### config.mk
export PLATFORM = ihp-sg13g2
export DESIGN_NAME = tetris_grid_renderer
export DESIGN_NICKNAME = d
export VERILOG_FILES = /design/src/rtl/tetris_gfx_pkg.sv /design/src/rtl/grid_axis_tracker.sv /design/src/rtl/tetris_grid_renderer.sv
export SDC_FILE = /design/constraint.sdc
export NUM_CORES = 2
export LEC_CHECK = 0
export BUFFER_PORTS_ARGS = -buffer_cell sg13g2_buf_1
export CAP_MARGIN = 20
export CORE_ASPECT_RATIO = 0.8
export CORE_MARGIN = 20
export CORE_UTILIZATION = 32
export DETAILED_ROUTE_END_ITERATION = 10
export PLACE_DENSITY = 0.5
export SYNTH_ARGS = -nofsm -noshare
export SYNTH_HDL_FRONTEND = slang
export SYNTH_SLANG_ARGS = --single-unit
export TNS_END_PERCENT = 30
### constraint.sdc
create_clock -name clk -period 3.4 [get_ports clk]
set_clock_uncertainty 0.2 [all_clocks]
set_input_delay 0.68 -clock clk [delete_from_list [all_inputs] [get_ports clk]]
set_output_delay 0.68 -clock clk [all_outputs]
set_load 0.03 [all_outputs]
### src/rtl/tetris_gfx_pkg.sv
// Shared graphics definitions for the colour grid renderer: colours, palette, default pitch.
package tetris_gfx_pkg;

  localparam logic [11:0] C_FRAME = 12'hFFF;
  localparam logic [11:0] C_BG    = 12'h000;

  localparam int DEF_BLOCK_SIZE = 17;
  localparam int DEF_GAP        = 4;
  localparam int PITCH          = DEF_BLOCK_SIZE + DEF_GAP;

  // Palette lookup; index 0 means empty and never reaches the screen.
  // Entries 8..15 extend the base 3-bit palette for boards with 4-bit cells.
  function automatic logic [11:0] palette(input logic [3:0] idx);
    logic [11:0] rgb;
    case (idx)
      4'd1:    rgb = 12'h0FF;
      4'd2:    rgb = 12'hFF0;
      4'd3:    rgb = 12'hA0F;
      4'd4:    rgb = 12'h0F0;
      4'd5:    rgb = 12'hF00;
      4'd6:    rgb = 12'h00F;
      4'd7:    rgb = 12'hF80;
      4'd8:    rgb = 12'h888;
      4'd9:    rgb = 12'hF0F;
      4'd10:   rgb = 12'h08F;
      4'd11:   rgb = 12'h8F0;
      4'd12:   rgb = 12'hF88;
      4'd13:   rgb = 12'h8FF;
      4'd14:   rgb = 12'h48C;
      4'd15:   rgb = 12'hCCC;
      default: rgb = C_BG;
    endcase
    return rgb;
  endfunction

endpackage

### src/rtl/grid_axis_tracker.sv
// Follows one VGA counter across the board: which block we are in and whether the
// current pixel lies inside that block or in the gap after it.
module grid_axis_tracker #(
  parameter int START      = 340,
  parameter int COUNT      = 12,
  parameter int BLOCK_SIZE = 17,
  parameter int GAP        = 4,
  parameter int IDX_W      = (COUNT > 1) ? $clog2(COUNT) : 1
) (
  input  logic             clk,
  input  logic             rst,
  input  logic [9:0]       i_count,
  output logic [IDX_W-1:0] o_idx,
  output logic             o_in_block,
  output logic             o_active
);

  localparam int          PITCH_L = BLOCK_SIZE + GAP;
  localparam int          OFF_W   = $clog2(PITCH_L);
  localparam logic [9:0]  START_V = 10'(START);

  logic [IDX_W-1:0] r_idx;
  logic [OFF_W-1:0] r_off;
  logic             r_active;
  logic [9:0]       r_prev;

  // Restart at the first block pixel, step the offset whenever the counter moves,
  // roll into the next block after the gap and go idle past the last block.
  always_ff @(posedge clk) begin
    if (rst) begin
      r_idx    <= '0;
      r_off    <= '0;
      r_active <= 1'b0;
      r_prev   <= '0;
    end else begin
      r_prev <= i_count;
      if (i_count == START_V) begin
        r_idx    <= '0;
        r_off    <= '0;
        r_active <= 1'b1;
      end else if (i_count < START_V) begin
        r_active <= 1'b0;
      end else if (r_active && (i_count != r_prev)) begin
        if (r_off == OFF_W'(PITCH_L - 1)) begin
          r_off <= '0;
          if (r_idx == IDX_W'(COUNT - 1)) r_active <= 1'b0;
          else                            r_idx    <= r_idx + 1'b1;
        end else begin
          r_off <= r_off + 1'b1;
        end
      end
    end
  end

  assign o_idx      = r_idx;
  assign o_active   = r_active;
  assign o_in_block = r_active && (r_off < OFF_W'(BLOCK_SIZE));

endmodule

### src/rtl/tetris_grid_renderer.sv
// Two-stage colour renderer for the board: S1 registers the counters and tracks both
// axes, S2 looks up the cell, resolves frame/block/background and registers RGB.
module tetris_grid_renderer
  import tetris_gfx_pkg::*;
#(
  parameter int COLS         = 12,
  parameter int ROWS         = 20,
  parameter int CELL_BITS    = 3,
  parameter int BLOCK_SIZE   = 17,
  parameter int GAP          = 4,
  parameter int COL_START    = 340,
  parameter int ROW_START    = 67,
  parameter int BLINK_FRAMES = 16
) (
  input  logic                          clk,
  input  logic                          rst,
  input  logic [9:0]                    counter_x,
  input  logic [9:0]                    counter_y,
  input  logic                          frame_start,
  input  logic [COLS*ROWS*CELL_BITS-1:0] grid,
  input  logic [ROWS-1:0]               flash_rows,
  output logic [3:0]                    r_red,
  output logic [3:0]                    r_green,
  output logic [3:0]                    r_blue
);

  localparam int GRID_W  = COLS * ROWS * CELL_BITS;
  localparam int GB_W    = $clog2(GRID_W);
  localparam int PITCH_L = BLOCK_SIZE + GAP;
  localparam int COL_END = COL_START + COLS * PITCH_L - GAP - 1;
  localparam int ROW_END = ROW_START + ROWS * PITCH_L - GAP - 1;
  localparam int XI_W    = (COLS > 1) ? $clog2(COLS) : 1;
  localparam int YI_W    = (ROWS > 1) ? $clog2(ROWS) : 1;
  localparam int FC_W    = (BLINK_FRAMES > 1) ? $clog2(BLINK_FRAMES) : 1;

  localparam logic [9:0] FRAME_L = 10'(COL_START - GAP);
  localparam logic [9:0] FRAME_R = 10'(COL_END + GAP);
  localparam logic [9:0] FRAME_T = 10'(ROW_START - GAP);
  localparam logic [9:0] FRAME_B = 10'(ROW_END + GAP);

  logic [GRID_W-1:0] r_grid_snap;
  logic [ROWS-1:0]   r_flash_snap;
  logic [FC_W-1:0]   r_frame_cnt;
  logic              r_blink_phase;
  logic [9:0]        r_x;
  logic [9:0]        r_y;

  logic [XI_W-1:0]      w_col;
  logic [YI_W-1:0]      w_row;
  logic                 w_x_in;
  logic                 w_y_in;
  logic                 w_x_act;
  logic                 w_y_act;
  logic [GB_W-1:0]      w_base;
  logic [CELL_BITS-1:0] w_cell;
  logic                 w_on_frame;
  logic [11:0]          w_rgb;

  grid_axis_tracker #(
    .START(COL_START), .COUNT(COLS), .BLOCK_SIZE(BLOCK_SIZE), .GAP(GAP), .IDX_W(XI_W)
  ) u_x_tracker (
    .clk(clk), .rst(rst), .i_count(counter_x),
    .o_idx(w_col), .o_in_block(w_x_in), .o_active(w_x_act)
  );

  grid_axis_tracker #(
    .START(ROW_START), .COUNT(ROWS), .BLOCK_SIZE(BLOCK_SIZE), .GAP(GAP), .IDX_W(YI_W)
  ) u_y_tracker (
    .clk(clk), .rst(rst), .i_count(counter_y),
    .o_idx(w_row), .o_in_block(w_y_in), .o_active(w_y_act)
  );

  // Latch the board once per frame and advance the flash blink on each frame pulse.
  always_ff @(posedge clk) begin
    if (rst) begin
      r_grid_snap   <= '0;
      r_flash_snap  <= '0;
      r_frame_cnt   <= '0;
      r_blink_phase <= 1'b0;
    end else if (frame_start) begin
      r_grid_snap  <= grid;
      r_flash_snap <= flash_rows;
      if (r_frame_cnt == FC_W'(BLINK_FRAMES - 1)) begin
        r_frame_cnt   <= '0;
        r_blink_phase <= ~r_blink_phase;
      end else begin
        r_frame_cnt <= r_frame_cnt + 1'b1;
      end
    end
  end

  // S1: delay the counters so they line up with the tracker state in S2.
  always_ff @(posedge clk) begin
    if (rst) begin
      r_x <= '0;
      r_y <= '0;
    end else begin
      r_x <= counter_x;
      r_y <= counter_y;
    end
  end

  assign w_base = GB_W'(((ROWS - 1 - int'(w_row)) * COLS + int'(w_col)) * CELL_BITS);
  assign w_cell = r_grid_snap[w_base +: CELL_BITS];

  assign w_on_frame =
    (((r_x == FRAME_L) || (r_x == FRAME_R)) && (r_y >= FRAME_T) && (r_y <= FRAME_B)) ||
    (((r_y == FRAME_T) || (r_y == FRAME_B)) && (r_x >= FRAME_L) && (r_x <= FRAME_R));

  // S2 colour choice: frame wins, then a filled block (white while its row flashes).
  always_comb begin
    w_rgb = C_BG;
    if (w_on_frame) begin
      w_rgb = C_FRAME;
    end else if (w_x_act && w_y_act && w_x_in && w_y_in && (w_cell != '0)) begin
      if (r_flash_snap[w_row] && r_blink_phase) w_rgb = C_FRAME;
      else                                      w_rgb = palette(4'(w_cell));
    end
  end

  // S2 output register; reset blanks the screen from the very next edge.
  always_ff @(posedge clk) begin
    if (rst) begin
      r_red   <= '0;
      r_green <= '0;
      r_blue  <= '0;
    end else begin
      r_red   <= w_rgb[11:8];
      r_green <= w_rgb[7:4];
      r_blue  <= w_rgb[3:0];
    end
  end

endmodule
# Word level (Yosys, flattened, before mapping)
# Cells that the tools add are included.
# W data, S select, Z words.
# classes
n_addsub	7
multipliers	2
n_lt_le_gt_ge	9
eq_ne	20
n_shift	1
muxes	19
bitwise	5
reduce_logical	32
# op_table
cell	n
$shiftx A720 B11 Y3	1
$pmux W12 S7	1
$mux W12	3
$eq A10 B9 Y1 const B	3
$reduce_bool A3 Y1	7
$ne A10 B10 Y1	2
$add A5 B1 Y5 const B	3
$eq A5 B5 Y1 const B	3
$logic_and A1 B1 Y1	13
$add A11 B5 Y12	1
$eq A3 B3 Y1 const B	4
$mul A12 B3 Y10 const B	1
$mux W1	11
$eq A10 B10 Y1 const B	1
$eq A10 B6 Y1 const B	1
$eq A10 B7 Y1 const B	1
$ge A10 B6 Y1 const B	1
$ge A10 B9 Y1 const B	1
$le A10 B10 Y1 const B	1
$le A10 B9 Y1 const B	1
$lt A10 B7 Y1 const B	1
$lt A10 B9 Y1 const B	1
$lt A5 B5 Y1 const B	2
$mux W5	2
15 further kinds	29
# totals
regBits	798
in_bits	763
word_cells	110

# Depth between registers and ports, before layout
# logic_depth
depth_word	10
ltp_mapped	23

# Hierarchy
# A second synthesis with hierarchy kept.
# hier_totals
cells_unflattened	4685
hier_area_um2	95273.8
# by_module_without_submodules
module	n_inst	cells_each	area_per_inst_um2
tetris_grid_renderer	1	4444	91129.7
grid_axis_tracker at u_y_tracker	1	121	2092.0
grid_axis_tracker at u_x_tracker	1	120	2052.1

# Worst setup path after synthesis
# OpenSTA, ideal clock, no wires.
# synth_timing
path_type	reg-to-reg
from	register u_x_tracker.r_idx[1] (netlist: u_x_tracker.o_idx[1])
to	register r_blue[2]
setup_time_ns	0.126
arrival_time_ns	2.602
required_time_ns	3.074
slack_ns	0.472
path_stages_with_launch	16
path_buffers	7
period_less_slack_ns	2.928
cell_sequence	dfrbpq_1 > buf_2 > buf_8 > buf_2 > buf_4 > buf_4 > buf_1 > mux4_1 > mux4_1 > mux4_1 > mux4_1 > a221oi_1 > buf_2 > mux2_1 > o21ai_1 > a21oi_1
# synth_between
elab_chain_cells	8
# synth_rtl
item	line	rtl
from (decl)	grid_axis_tracker.sv:22	logic [IDX_W-1:0] r_idx;
from (signal assigned)	grid_axis_tracker.sv:47	else r_idx <= r_idx + 1'b1;
$add A11 B5 Y12 *	tetris_grid_renderer.sv:103	assign w_base = GB_W'(((ROWS - 1 - int'(w_row)) * COLS + int'(w_col)) * CELL_BITS);
$mul A12 B3 Y10 *	tetris_grid_renderer.sv:103	
$shiftx A720 B11 Y3 *	tetris_grid_renderer.sv:104	assign w_cell = r_grid_snap[w_base +: CELL_BITS];
$eq A3 B3 Y1 (tied with other cells)	tetris_gfx_pkg.sv:15	case (idx)
$pmux W12 S7	tetris_gfx_pkg.sv:15	
$mux W12	tetris_grid_renderer.sv:116	if (r_flash_snap[w_row] && r_blink_phase) w_rgb = C_FRAME;
$mux W12 *	tetris_grid_renderer.sv:115	end else if (w_x_act && w_y_act && w_x_in && w_y_in && (w_cell != '0)) begin
$mux W12 *	tetris_grid_renderer.sv:113	if (w_on_frame) begin
to (signal assigned)	tetris_grid_renderer.sv:130	r_blue <= w_rgb[3:0];
to (decl)	tetris_grid_renderer.sv:24	output logic [3:0] r_blue
# Every way passes the cells marked *; elsewhere a longest branch is shown, timed or not.
# A chain may end at the register's enable or synchronous reset.

# Worst setup path after layout
# layout_timing
from	register u_y_tracker.r_idx[1] (netlist: u_y_tracker.o_idx[1])
to	register r_blue[2]
# layout_between
elab_chain_cells	10
# layout_rtl
item	line
from (decl)	grid_axis_tracker.sv:22
from (signal assigned)	grid_axis_tracker.sv:47
$sub A5 B5 Y6	tetris_grid_renderer.sv:103
$mul A6 B3 Y9	tetris_grid_renderer.sv:103
$add A11 B5 Y12	tetris_grid_renderer.sv:103
$mul A12 B3 Y10	tetris_grid_renderer.sv:103
$shiftx A720 B11 Y3	tetris_grid_renderer.sv:104
$eq A3 B3 Y1 (tied with other cells)	tetris_gfx_pkg.sv:15
$pmux W12 S7	tetris_gfx_pkg.sv:15
$mux W12	tetris_grid_renderer.sv:116
$mux W12 *	tetris_grid_renderer.sv:115
$mux W12 *	tetris_grid_renderer.sv:113
# Every way passes the cells marked *; elsewhere a longest branch is shown, timed or not. The select of a mux whose other input is x is not followed.

==> flow_summary_export.csv <==
group,metric,value,unit
floorplan,core_region_area,295600,um2
place,dp_slack,-0.08916,ns
place,placed_area,108900,um2
drt,viasPerCell,6.300,
grt,grt_use_total,0.1037,
sta,slew_headroom,0.7646,
synth,synth_compound_area_frac,0.09383,
sta,drv_slew,0,
drt,drt_iter0_markers,2028,
worst_setup_path,crit_type,"reg -> reg",
floorplan,die_h,529.1,um
grt,grt_pass1_vias,47340,
worst_setup_path,worstPathMaxFanout,8,
synth,synthCells,4960,
synth,ys_seq_area_frac,0.4050,
min_path,min_path_type,"reg -> reg",
grt,grt_pass1_wl,399700,um
synth,syn_avg_cell_area,19.29,um2
layout,area_delta_synth_final,20.58,%
sta,post-route-period-util,0.9548,
synth,ys_seq_elements,791,
sta,hold_viol,0,
cts,clockBufferDepth,3,
synth,ys.flop_type,"dfrbpq_1",
power_and_ir_drop,p_leak,11830,nW
worst_setup_path,crit_family,"simple AND/OR/NAND/NOR gates",
power_and_ir_drop,vdd_drop_max,12310,uV
sta,fmaxAchievable,308.0,MHz
cts,cts_tree,"built",
synth,ys_warn_count,1,
place,gp_congestion,0.5673,
sta,drv_fanout,1,
grt,grt_max_degree,17,
floorplan,taps,0,
worst_setup_path,worstPathCellList,"xnor2_1, buf_2, xnor2_1, nor3_2, and3_2, buf_1, o21ai_1, nand2_2, buf_8, buf_2, mux4_1, nor3_1, nor4_1, a221oi_1, buf_2, and4_1, buf_2, nor2b_1, o21ai_1, a21oi_1",
synth,yosys.area.top_type,"dfrbpq_1",
cts,clock_latency,0.40,ns
layout,final_area,115400,um2
layout,stdcell_count,6959,
synth,syn_area,95690,um2
synth,netlist_top_cells_area,"dfrbpq_1, mux4_1, a21oi_1, nand2b_1, nand2_1",
synth,synth_cell_type_count,39,
layout,final_common_cell,"buf_1",
place,dp_hpwl,242200,um
worst_setup_path,cp.required,3.46,ns
power_and_ir_drop,p_total,23.91,mW
synth,synth_comb_area_leader,"multiplexers",
worst_setup_path,end_kind,"flop",
worst_setup_path,start_kind,"flop",
power_and_ir_drop,power_density,207.2,nW/um2
drt,drcViolationCount,0,
synth,synth_mux_area_frac,0.2737,
layout,multi_input_area,51960,um2
outcome,status,"finished with violations",
floorplan,dieArea,344600,um2
drt,drtAntennaViolNets,0,
cts,cts_buffers,116,
drt,drt_wl_total,287300,um
sta,finalSetupViolCount,0,
worst_setup_path,critPathArrivalTime,3.31,ns
layout,final_layout_size_suffix_gt1_frac,0.05131,
worst_setup_path,crit_top_cell,"buf_2",
layout,nets,7709,
cts,cts.sinks,791,
synth,synthSimpleGateAreaFrac,0.1663,
layout,utilization,0.3903,
place,port_buffers,774,
sta,layout_setup_ws,0.1536,ns
worst_setup_path,max_stage_delay,0.28,ns
drt,avgRoutedWirePerCell,41.29,um
floorplan,core.rowCount,128,
grt,grt_antenna_before_repair,10,
job,max_cap_violations,0,
synth,synth_xor_area_frac,0.008343,
synth,synth_top_area_frac,0.4050,
drt,vias,43840,
cts,htreeDepth,4,
place,dp_cells,6791,
outcome,violations,"fanout limit",
grt,gr-total-overflow,0,
floorplan,die-width,651.4,um
cts,clock-root-buffer,"buf_16",
sta,worst_pin_slew,0.5902,ns
cts,clk_transition_reported_paths,0.03,ns
drt,dr.pass1.iters,4,
layout,register_area,38760,um2
floorplan,num_io_pins,775,
floorplan,start_util,0.3237,
worst_setup_path,crit_path_top_delay_cell,"mux4_1",
sta,whs,0.1033,ns
sta,totalNegativeSetupSlack,0,ns
layout,fillers,18320,
sta,min_period,3.246,ns
worst_setup_path,worst-path-buf-inv,6,
layout,final_cell_mix,"buf_1, a21oi_1, tiehi, dfrbpq_1, nand2_1",
## flip-flops by register name, summed over array words and instances, names as in the netlist, 4 cells and up
name                cells
u_x_tracker.r_off       5
u_x_tracker.o_idx       4
r_frame_cnt             4
r_flash_snap           20
r_grid_snap           720
u_x_tracker.r_prev     10
u_y_tracker.r_off       5
u_y_tracker.r_prev     10
u_y_tracker.o_idx       5
## cell usage after synthesis (all sizes together) (23+ instances only)
cell type  count
and2          23
xnor2         32
nor3          36
a221oi        34
buf          544
xor2          23
mux2          30
nor2          72
a21oi        812
nor4          47
nand2        785
mux4         673
nand3         40
inv           30
dfrbpq       791
nor2b         39
nand2b       760
o21ai         67
## metal layers
metal,part of all wire,routed length (um),track usage,up-vias
Metal1,-,-,-,22510
Metal2,0.47,135800,0.2201,20680
Metal3,0.51,145700,0.1933,629
Metal4,0.017,4976,0.001993,21
Metal5,0.0030,874,0.0008351,-
## worst register-to-register path: stages, from the launching register on
cell	delay, ns
dfrbpq_2	0.23
xnor2_1	0.11
buf_2	0.12
xnor2_1	0.11
nor3_2	0.17
and3_2	0.19
buf_1	0.09
o21ai_1	0.10
nand2_2	0.09
buf_8	0.12
buf_2	0.20
mux4_1	0.28
nor3_1	0.24
nor4_1	0.11
a221oi_1	0.13
buf_2	0.13
and4_1	0.18
buf_2	0.10
nor2b_1	0.04
o21ai_1	0.10
a21oi_1	0.08
## final timing paths
kind,from,to,slack (ns),cells after the start
min,r_flash_snap[4]$_SDFFE_PP0P_,r_flash_snap[4]$_SDFFE_PP0P_,0.10,2
min reg2reg,r_flash_snap[4]$_SDFFE_PP0P_,r_flash_snap[4]$_SDFFE_PP0P_,0.10,2
max,u_y_tracker.o_idx[1]$_SDFFE_PP0P_,r_blue[2]$_SDFF_PP0_,0.15,20
max reg2reg,u_y_tracker.o_idx[1]$_SDFFE_PP0P_,r_blue[2]$_SDFF_PP0_,0.15,20
## area by class of cell
type                            count  share of cell area
Tie cell                          791             0.04975
Multi-Input combinational cell   3594              0.4503
Clock inverter                      1          0.00004718
Antenna cell                        1          0.00004718
Timing Repair Buffer             1622              0.1118
Clock buffer                      129             0.05071
Inverter                           30            0.001462
Sequential cell                   791              0.3359
## power breakdown
part / switching [mW] / internal [mW] / total (mW)
Combinational: 0.947 / 0.879 / 1.83
Sequential: 0.375 / 13.1 / 13.5
Clock: 3.05 / 5.50 / 8.56
## cells by family (layout without fill, tap and decap cells)
family,Yosys count,count (layout)
xor+xnor,55,55
flops,791,791
mux,703,703
compound gates,955,955
simple gates,1881,1881
other cells,1,792
buf+inv,574,1782
## timing repair
| item | CTS | global route |
|---|---|---|
| setup buffers | 4 | 27 |
| hold endpoints to repair | 6 | 0 |
| endpoints found under the setup margin | 5 | 5 |
| hold buffers | 6 | 0 |
| resized for setup | 7 | 61 |
| pin swaps | 6 | 23 |
Power figures use the tool's default switching activity.
